[config.mk]
export PLATFORM = asap7
export DESIGN_NAME = wb_commit
export DESIGN_NICKNAME = d
export VERILOG_FILES = /design/src/rtl/wb_pkg.sv /design/src/rtl/wb_retire_cnt.sv /design/src/rtl/wb_commit.sv
export SDC_FILE = /design/constraint.sdc
export NUM_CORES = 2
export LEC_CHECK = 0
export BUFFER_PORTS_ARGS = -buffer_cell BUFx3_ASAP7_75t_R
export CAP_MARGIN = 20
export CORE_MARGIN = 1.5
export CORE_UTILIZATION = 36
export CORNER = BC
export DETAILED_ROUTE_END_ITERATION = 7
export HOLD_SLACK_MARGIN = 6.0
export SLEW_MARGIN = 10
export SYNTH_ARGS = -nofsm -noshare
export SYNTH_HDL_FRONTEND = slang
export SYNTH_SLANG_ARGS = --single-unit
[constraint.sdc]
# times in ps, capacitances in fF
create_clock -name clk -period 570 [get_ports clk]
set_input_delay 57 -clock clk [delete_from_list [all_inputs] [get_ports clk]]
set_output_delay 57 -clock clk [all_outputs]
set_load 2 [all_outputs]
[src/rtl/wb_pkg.sv]
// Shared types for the writeback/commit stage: FSM states and wb_exc bit layout.
package wb_pkg;

    typedef enum logic [1:0] {
        ST_IDLE     = 2'd0,
        ST_COMMIT   = 2'd1,
        ST_WAIT_MEM = 2'd2
    } wb_state_e;

    localparam int EXC_W = 12;

    // Bit positions inside wb_exc / ex_exc.
    localparam int EXC_INS_ACC_FAULT  = 0;
    localparam int EXC_INS_ADDR_MIS   = 1;
    localparam int EXC_INS_PAGE_FAULT = 2;
    localparam int EXC_LD_ADDR_MIS    = 3;
    localparam int EXC_ST_ADDR_MIS    = 4;
    localparam int EXC_LD_ACC_FAULT   = 5;
    localparam int EXC_ST_ACC_FAULT   = 6;
    localparam int EXC_LD_PAGE_FAULT  = 7;
    localparam int EXC_ST_PAGE_FAULT  = 8;
    localparam int EXC_ILL_INS        = 9;
    localparam int EXC_ECALL          = 10;
    localparam int EXC_EBREAK         = 11;

    // Flag vector raised when a load response comes back with an access error.
    localparam logic [EXC_W-1:0] LD_ACC_FAULT_FLAG = EXC_W'(1) << EXC_LD_ACC_FAULT;

endpackage

[src/rtl/wb_retire_cnt.sv]
// Retired-instruction counter; wraps from all-ones back to zero.
module wb_retire_cnt #(
    parameter int CNT_W = 64
) (
    input  logic             clk,
    input  logic             rst,
    input  logic             inc,
    output logic [CNT_W-1:0] count
);

    // Count one per clean retirement; synchronous clear.
    always_ff @(posedge clk) begin
        // NOTE: state is written with <= so every flop samples pre-edge values.
        if (rst) begin
            count <= '0;
        end else if (inc) begin
            count <= count + CNT_W'(1);
        end
    end

endmodule

[src/rtl/wb_commit.sv]
// Writeback/commit stage: accepts one EX result per cycle, waits for load data
// when needed and presents a registered commit record to cu_ru.
module wb_commit
    import wb_pkg::*;
#(
    parameter int DDATA_W = 64,
    parameter int VDATA_W = 128,
    parameter int IADDR_W = 64
) (
    input  logic               clk,
    input  logic               rst,
    input  logic               ex_valid,
    output logic               ex_ready,
    input  logic [63:0]        ex_pc,
    input  logic [4:0]         ex_rd,
    input  logic [4:0]         ex_fd,
    input  logic [4:0]         ex_vd,
    input  logic [11:0]        ex_csr_index,
    input  logic               ex_gpr_w,
    input  logic               ex_fgpr_w,
    input  logic               ex_vgpr_w,
    input  logic               ex_csr_w,
    input  logic               ex_jmp,
    input  logic [DDATA_W-1:0] ex_data,
    input  logic [VDATA_W-1:0] ex_vdata,
    input  logic [DDATA_W-1:0] ex_csr_data,
    input  logic [IADDR_W-1:0] ex_new_pc,
    input  logic               ex_is_load,
    input  logic [EXC_W-1:0]   ex_exc,
    input  logic [63:0]        ex_exc_code,
    input  logic               mem_rsp_valid,
    input  logic [DDATA_W-1:0] mem_rsp_data,
    input  logic               mem_rsp_err,
    input  logic               pip_flush,
    input  logic               int_req,
    output logic               valid,
    output logic               gpr_write,
    output logic               fgpr_write,
    output logic               vgpr_write,
    output logic               csr_write,
    output logic               pc_jmp,
    output logic [4:0]         rd_index,
    output logic [4:0]         fd_index,
    output logic [4:0]         vd_index,
    output logic [11:0]        csr_index,
    output logic [DDATA_W-1:0] data_rd,
    output logic [DDATA_W-1:0] data_fd,
    output logic [DDATA_W-1:0] data_csr,
    output logic [VDATA_W-1:0] data_vd,
    output logic [IADDR_W-1:0] new_pc,
    output logic [63:0]        ins_pc,
    output logic [63:0]        exc_code,
    output logic [EXC_W-1:0]   wb_exc,
    output logic               int_acc,
    output logic [63:0]        instret
);

    // Load entry parked while the memory response is outstanding.
    typedef struct packed {
        logic [63:0]        pc;
        logic [4:0]         rd;
        logic [4:0]         fd;
        logic [4:0]         vd;
        logic [11:0]        csr_index;
        logic               gpr_w;
        logic               fgpr_w;
        logic               vgpr_w;
        logic               csr_w;
        logic               jmp;
        logic [VDATA_W-1:0] vdata;
        logic [DDATA_W-1:0] csr_data;
        logic [IADDR_W-1:0] new_pc;
        logic [63:0]        exc_code;
    } pend_t;

    // Everything cu_ru sees on a commit.
    typedef struct packed {
        logic               gpr_write;
        logic               fgpr_write;
        logic               vgpr_write;
        logic               csr_write;
        logic               pc_jmp;
        logic [4:0]         rd_index;
        logic [4:0]         fd_index;
        logic [4:0]         vd_index;
        logic [11:0]        csr_index;
        logic [DDATA_W-1:0] data_rd;
        logic [DDATA_W-1:0] data_fd;
        logic [DDATA_W-1:0] data_csr;
        logic [VDATA_W-1:0] data_vd;
        logic [IADDR_W-1:0] new_pc;
        logic [63:0]        ins_pc;
        logic [63:0]        exc_code;
        logic [EXC_W-1:0]   wb_exc;
    } commit_t;

    wb_state_e state;
    wb_state_e state_next;
    logic      accept;
    logic      take_ex;
    logic      take_mem;
    logic      hold_load;
    pend_t     pend;
    commit_t   cur;
    commit_t   nxt;

    assign ex_ready = (state != ST_WAIT_MEM);
    assign accept   = ex_valid && ex_ready && !pip_flush;
    assign valid    = (state == ST_COMMIT);

    // State register.
    always_ff @(posedge clk) begin
        if (rst) begin
            state <= ST_IDLE;
        end else begin
            state <= state_next;
        end
    end

    // Next-state decode and the three load strobes for the datapath.
    always_comb begin
        // NOTE: defaults first so no path leaves a signal unassigned (no latches).
        state_next = state;
        take_ex    = 1'b0;
        take_mem   = 1'b0;
        hold_load  = 1'b0;
        unique case (state)
            ST_IDLE, ST_COMMIT: begin
                if (accept) begin
                    if (ex_is_load && !(|ex_exc)) begin
                        state_next = ST_WAIT_MEM;
                        hold_load  = 1'b1;
                    end else begin
                        state_next = ST_COMMIT;
                        take_ex    = 1'b1;
                    end
                end else begin
                    state_next = ST_IDLE;
                end
            end
            ST_WAIT_MEM: begin
                // A flush kills the parked load; its late response is then ignored.
                if (pip_flush) begin
                    state_next = ST_IDLE;
                end else if (mem_rsp_valid) begin
                    state_next = ST_COMMIT;
                    take_mem   = 1'b1;
                end
            end
            default: state_next = ST_IDLE;
        endcase
    end

    // Park the load entry; only read back after hold_load has written it.
    always_ff @(posedge clk) begin
        // NOTE: no reset here -- contents are never observed before being written.
        if (hold_load) begin
            pend <= '{pc: ex_pc, rd: ex_rd, fd: ex_fd, vd: ex_vd,
                      csr_index: ex_csr_index, gpr_w: ex_gpr_w,
                      fgpr_w: ex_fgpr_w, vgpr_w: ex_vgpr_w, csr_w: ex_csr_w,
                      jmp: ex_jmp, vdata: ex_vdata, csr_data: ex_csr_data,
                      new_pc: ex_new_pc, exc_code: ex_exc_code};
        end
    end

    // Build the next commit record from either EX or the parked load, then mask writes on exception.
    always_comb begin
        nxt = '0;
        if (take_mem) begin
            nxt.gpr_write  = pend.gpr_w;
            nxt.fgpr_write = pend.fgpr_w;
            nxt.vgpr_write = pend.vgpr_w;
            nxt.csr_write  = pend.csr_w;
            nxt.pc_jmp     = pend.jmp;
            nxt.rd_index   = pend.rd;
            nxt.fd_index   = pend.fd;
            nxt.vd_index   = pend.vd;
            nxt.csr_index  = pend.csr_index;
            nxt.data_rd    = mem_rsp_data;
            nxt.data_fd    = mem_rsp_data;
            nxt.data_csr   = pend.csr_data;
            nxt.data_vd    = pend.vdata;
            nxt.new_pc     = pend.new_pc;
            nxt.ins_pc     = pend.pc;
            nxt.exc_code   = mem_rsp_err ? pend.pc : pend.exc_code;
            nxt.wb_exc     = mem_rsp_err ? LD_ACC_FAULT_FLAG : '0;
        end else begin
            nxt.gpr_write  = ex_gpr_w;
            nxt.fgpr_write = ex_fgpr_w;
            nxt.vgpr_write = ex_vgpr_w;
            nxt.csr_write  = ex_csr_w;
            nxt.pc_jmp     = ex_jmp;
            nxt.rd_index   = ex_rd;
            nxt.fd_index   = ex_fd;
            nxt.vd_index   = ex_vd;
            nxt.csr_index  = ex_csr_index;
            nxt.data_rd    = ex_data;
            nxt.data_fd    = ex_data;
            nxt.data_csr   = ex_csr_data;
            nxt.data_vd    = ex_vdata;
            nxt.new_pc     = ex_new_pc;
            nxt.ins_pc     = ex_pc;
            nxt.exc_code   = ex_exc_code;
            nxt.wb_exc     = ex_exc;
        end
        if (|nxt.wb_exc) begin
            nxt.gpr_write  = 1'b0;
            nxt.fgpr_write = 1'b0;
            nxt.vgpr_write = 1'b0;
            nxt.csr_write  = 1'b0;
            nxt.pc_jmp     = 1'b0;
        end
    end

    // Commit record register: loaded only on a new commit, otherwise holds.
    always_ff @(posedge clk) begin
        if (rst) begin
            cur <= '0;
        end else if (take_ex || take_mem) begin
            cur <= nxt;
        end
    end

    assign gpr_write  = cur.gpr_write;
    assign fgpr_write = cur.fgpr_write;
    assign vgpr_write = cur.vgpr_write;
    assign csr_write  = cur.csr_write;
    assign pc_jmp     = cur.pc_jmp;
    assign rd_index   = cur.rd_index;
    assign fd_index   = cur.fd_index;
    assign vd_index   = cur.vd_index;
    assign csr_index  = cur.csr_index;
    assign data_rd    = cur.data_rd;
    assign data_fd    = cur.data_fd;
    assign data_csr   = cur.data_csr;
    assign data_vd    = cur.data_vd;
    assign new_pc     = cur.new_pc;
    assign ins_pc     = cur.ins_pc;
    assign exc_code   = cur.exc_code;
    assign wb_exc     = cur.wb_exc;

    assign int_acc = valid && int_req && !(|cur.wb_exc);

    wb_retire_cnt #(
        .CNT_W (64)
    ) u_retire_cnt (
        .clk   (clk),
        .rst   (rst),
        .inc   (valid && !(|cur.wb_exc)),
        .count (instret)
    );

endmodule

**Word level (Yosys, flattened, before mapping)**

Cells that the tools add are included.

- $add $sub $neg: 1
- Muxes and demuxes: 18
- Equality and inequality tests: 4
- Reduce and logical (&&, ||, !) cells: 15

Operators with widths:

| cell | number |
|---|---|
| two-way mux 556 bit | 1 |
| adder 64 x 1 -> 64 bit (second input constant) | 1 |
| two-way mux 64 bit | 1 |
| OR reduction 12 bit | 3 |
| two-way mux 1 bit | 9 |
| two-way mux 2 bit | 4 |
| logical AND 1 bit | 6 |
| two-way mux 6 bit | 1 |
| two-way mux 5 bit | 1 |
| one-hot mux 2 bit (2 select lines) | 1 |
| zero test 1 bit | 3 |
| inequality test 3 bit (second input constant) | 1 |
| == test 2 x 1 -> 1 bit (second input constant) | 1 |
| == test 2 bit (second input constant) | 1 |
| zero test 2 bit | 1 |
| inequality test 2 bit (second input constant) | 1 |
| OR reduction 2 bit | 1 |
| logical OR 1 bit | 1 |

- Word-level logic and storage cells: 71
- Input port bits: 564
- Bits in registers: 1038

**Depth between registers and ports, before layout**

- Depth in word-level cells: 7
- Depth in mapped cells: 9
- Depth with buffers taken out: 5

**Cells and area by module**

From an unflattened synthesis, not the netlist that was laid out.

- Cells, all modules: 5257
- Area total of the unflattened synthesis: 654.496 um2

By module, submodules not included:

| module | area each (um2) | seq. area each (um2) | instances | cells an instance |
|---|---|---|---|---|
| wb_commit | 597.036 | 265.356 | 1 | 4782 |
| wb_retire_cnt | 57.460 | 18.662 | 1 | 475 |

**Worst setup path before layout**

Ideal clock, no wire load.

- Path kind: in2reg
- From: input ex_exc[9]
- To: register pend[367] in the netlist's numbering
- Data arrival time: 238.4 ps
- Buffers on the path: 3
- Setup slack: 316.6 ps
- Cell stages on the path: 8
- Required time: 554.9 ps
- Cells stage by stage: OR4x1 > OR5x1 > OR4x1 > BUFx3 > BUFx3 > BUFx4f > NAND2x1 > OA21x2

- Cells in the longest elaborated chain, start to end: 6

Ends and longest elaborated chain:

| what | RTL line | text |
|---|---|---|
| start: declaration | wb_commit.sv:29 | `input logic [EXC_W-1:0] ex_exc,` |
| OR reduction 12 bit | wb_commit.sv:130 | `if (ex_is_load && !(\|ex_exc)) begin` |
| zero test 1 bit | wb_commit.sv:130 |  |
| logical AND 1 bit | wb_commit.sv:130 |  |
| two-way mux 1 bit | wb_commit.sv:130 |  |
| two-way mux 1 bit | wb_commit.sv:129 | `if (accept) begin` |
| two-way mux 1 bit | wb_commit.sv:127 | `unique case (state)` |
| end signal: assignment | wb_commit.sv:158 | `pend <= '{pc: ex_pc, rd: ex_rd, fd: ex_fd, vd: ex_vd,` |
| end: declaration | wb_commit.sv:103 | `pend_t pend;` |

No other way between the ends.
A chain may end at the register's enable or synchronous reset.

**Final worst setup path**

- From: input ex_exc[9]
- To: register cur (netlist bit exc_code[20])

- Cells in the longest elaborated chain, start to end: 7

Ends and longest elaborated chain:

| what | RTL line | text |
|---|---|---|
| OR reduction 12 bit | wb_commit.sv:130 |  |
| zero test 1 bit | wb_commit.sv:130 |  |
| logical AND 1 bit | wb_commit.sv:130 |  |
| two-way mux 1 bit | wb_commit.sv:130 |  |
| two-way mux 1 bit | wb_commit.sv:129 |  |
| two-way mux 1 bit | wb_commit.sv:127 |  |
| logical OR 1 bit | wb_commit.sv:219 | `end else if (take_ex \|\| take_mem) begin` |
| end signal: assignment | wb_commit.sv:220 | `cur <= nxt;` |
| end: declaration | wb_commit.sv:104 | `commit_t cur;` |

No other way between the ends.

==> impl_metrics.env <==
export IMPL_grt_max_degree=115
export IMPL_setup_viol=0
export IMPL_insertion_delay_ps=80
export IMPL_tightest_slew_ps=285
export IMPL_synth_area_um2=682
export IMPL_crit_type="in -> reg"
export IMPL_fmax_mhz=2500
export IMPL_fin_total_pwr_w=0.00602
export IMPL_outcome="completed"
export IMPL_globalRouteOverflowTotal=0
export IMPL_syn_to_final_growth_pct=29.0
export IMPL_htree_levels=2
export IMPL_fin_tns_setup_ps=0
export IMPL_synth_avg_cell_area_um2=0.138
export IMPL_place_area_um2=758
export IMPL_cp_depth=7
export IMPL_min_delay_start="ex_new_pc[51]"
export IMPL_maxSlewViolCount=0
export IMPL_start_kind="input port"
export IMPL_timing_final_hold_violations=0
export IMPL_layout_min_cycle_time_ps=401
export IMPL_viasPerCell=7.77
export IMPL_die_w_um=46.5
export IMPL_root_buffer="BUFx16f"
export IMPL_wl_m2_um=8410
export IMPL_maxCapViolations=0
export IMPL_crit_path_max_fanout=69
export IMPL_ir_drop_mv=6.67
export IMPL_max_stage_delay_ps=81
export IMPL_cts_tree="built"
export IMPL_cp_cell_sequence="BUFx2 > BUFx3 > OR4x1 > OR5x2 > NAND2x2 > AND2x2 > OA211x2"
export IMPL_seq_area_frac_synth_pct=41.6
export IMPL_r2r_cells=4
export IMPL_fill_cells=9210
export IMPL_routabilityCongestion=0.604
export IMPL_synth_cell_types=33
export IMPL_dp_hpwl_um=16500
export IMPL_drive_gt1_share_pct=49.1
export IMPL_portBuffers=1186
export IMPL_io_pins=1187
export IMPL_wl_m4_um=3190
export IMPL_path_clk_slew_ps=15
export IMPL_fin_nets=7571
export IMPL_syn_inst=4946
export IMPL_num_rows=160
export IMPL_yosys_warnings=1
export IMPL_wl_per_cell_um=3.09
export IMPL_fin_skew_ps=11.1
export IMPL_maxSlewHeadroom_pct=11.0
export IMPL_synth_nets=5510
export IMPL_grt_usage_pct=12.2
export IMPL_cts_sinks=974
export IMPL_arrival_ps=464
export IMPL_core_area_mm2=0.00188
export IMPL_dieArea_mm2=0.00216
export IMPL_drtIter0Drc=1183
export IMPL_start_util_pct=36.3
export IMPL_cts_path_max_buffers=3
export IMPL_whs_path_depth=4
export IMPL_layout_area_seq_um2=284
export IMPL_cp_required_ps=633
export IMPL_m3WireLength_um=10200
export IMPL_rsz0062_at_grt="false"
export IMPL_cp_top_family="simple AND/OR/NAND/NOR gates"
export IMPL_drc=0
export IMPL_ys_ff_latch=974
export IMPL_postCtsSetupRepairBufs=0
export IMPL_fp_dieH_um=46.5
export IMPL_fin_crit_sh_pct=70.3
export IMPL_cp_slowest_cell="OR5x2"
export IMPL_cp_startpoint="ex_exc[9]"
export IMPL_power_density_mw_per_mm2=6840
export IMPL_ant_nets=0
export IMPL_p_leak_nw=588
export IMPL_hold_class="in -> reg"
export IMPL_cts_buffers_inserted=52
export IMPL_design_area_um2=879
export IMPL_setup_slack_ps=169
export IMPL_grt_pass1_vias=51984
export IMPL_diodes=0
export IMPL_wl_um=23000
export IMPL_cp_end_kind="register"
export IMPL_multi_input_area_um2=320
export IMPL_rr_startpoint="state[1]"
export IMPL_dr_total_vias=57872
export IMPL_drtPass1Iterations=6
export IMPL_grt_pass1_wl_um=32900
export IMPL_worst_path_buf_inv=2
export IMPL_pre_cts_slack_ps=125
-- tightest hold or removal path, stage by stage --
cell and delay (ps):
BUFx2 12, BUFx3 13, AOI21x1 8, AOI221x1 11
-- state kept, by name (all words and copies together) (netlist names), 2 cells and up --
| name | count |
|---|---|
| exc_code | 64 |
| new_pc | 64 |
| pend | 416 |
| wb_exc | 12 |
| ins_pc | 64 |
| fd_index | 5 |
| data_csr | 64 |
| u_retire_cnt.count | 64 |
| vd_index | 5 |
| csr_index | 12 |
| data_rd | 64 |
| rd_index | 5 |
| state | 2 |
| data_vd | 128 |
-- cell usage in the layout (no fill, tap or decap), types with 13 or more instances in the layout --
master    instances
NOR2x1           30
AO221x1          64
OA21x2          423
DFFHQNx1        974
AND3x1           31
NOR3x1           14
OAI21x1          20
BUFx2          1253
XNOR2x2          13
AO21x1          446
OR3x1            56
INVx1           640
AOI221x1        347
OA211x2         210
BUFx3          1236
NAND2x1         490
OR5x1            34
AND2x2           87
OR2x2            92
OR4x1            61
AOI21x1         348
BUFx6f           34
BUFx24           53
-- cell usage after synthesis --
cell type	instances	area, um2
AND2x2	87	7.61
AND2x4	1	0.146
AND3x1	32	2.80
AND4x1	13	1.33
AND5x1	12	1.40
AO21x1	446	39.0
AO21x2	1	0.102
AO221x1	64	9.33
AO31x2	1	0.233
AOI211x1	5	0.875
AOI21x1	348	40.6
AOI221x1	347	70.8
BUFx12f	39	10.2
BUFx2	348	25.4
BUFx3	47	4.11
BUFx4f	46	5.37
BUFx5	4	0.467
BUFx6f	33	4.81
DFFHQNx1	974	284
INVx1	642	28.1
NAND2x1	491	43.0
NAND3x1	2	0.321
NOR2x1	30	2.62
NOR3x1	14	2.25
OA211x2	210	24.5
OA21x2	423	43.2
OA31x2	7	1.53
OAI21x1	20	2.33
OR2x2	92	8.05
OR3x1	56	4.90
OR4x1	63	6.43
OR5x1	35	4.08
XNOR2x2	13	2.08
-- where the power goes --
part           switching (W)  total (W)  internal (W)
Sequential         0.0000353    0.00269       0.00265
Clock               0.000986    0.00249       0.00150
Combinational       0.000381   0.000836      0.000454
-- area by class of cell --
class,count,share of cell area (%)
Sequential cell,974,32.3
Clock inverter,11,0.148
Timing Repair Buffer,2524,23.4
Inverter,642,3.20
Tap cell,401,1.33
Multi-Input combinational cell,2813,36.4
Clock buffer,84,3.26
-- kinds of logic (layout without fill, tap and decap cells) --
group,Yosys count,count (layout),share of synthesized area (%)
compound gates,1872,1872,34.1
xor+xnor,13,13,0.306
buf+inv,1159,3261,11.5
flops,974,974,41.6
simple gates,928,928,12.4
-- layer usage --
metal	track usage [%]	part of all wire, %	up-vias
M3	23.0	44	4203
M7	0	0	-
M2	28.0	37	31668
M1	-	-	21154
M4	5.33	14	841
M6	0	0	2
M5	3.54	5.2	4
-- worst paths after layout --
| check | end | slack [ps] |
|---|---|---|
| setup / recovery | exc_code[20] | 169 |
| hold / removal | new_pc[51] | 16 |
| setup reg to reg | exc_code[20] | 185 |
| hold reg to reg | data_vd[83] | 36 |
-- metrics by stage --
step	std cells	hold WS [ps]	util [%]
global route	7449	9.69	46.8
CTS	7439	-9.47	46.8
detailed placement	6103	40.5	40.3
global placement	6101	40.5	40.3
floorplan	4946	39.0	-
finish	7449	15.8	46.8
-- repair_timing --
| item | 4_1_cts | 5_1_grt |
|---|---|---|
| setup endpoints to repair | 0 | 0 |
| resized for setup | 0 | 0 |
| endpoints found under the hold margin | 909 | 7 |
| hold buffers | 1241 | 7 |
(Power assumes the default switching activity.)
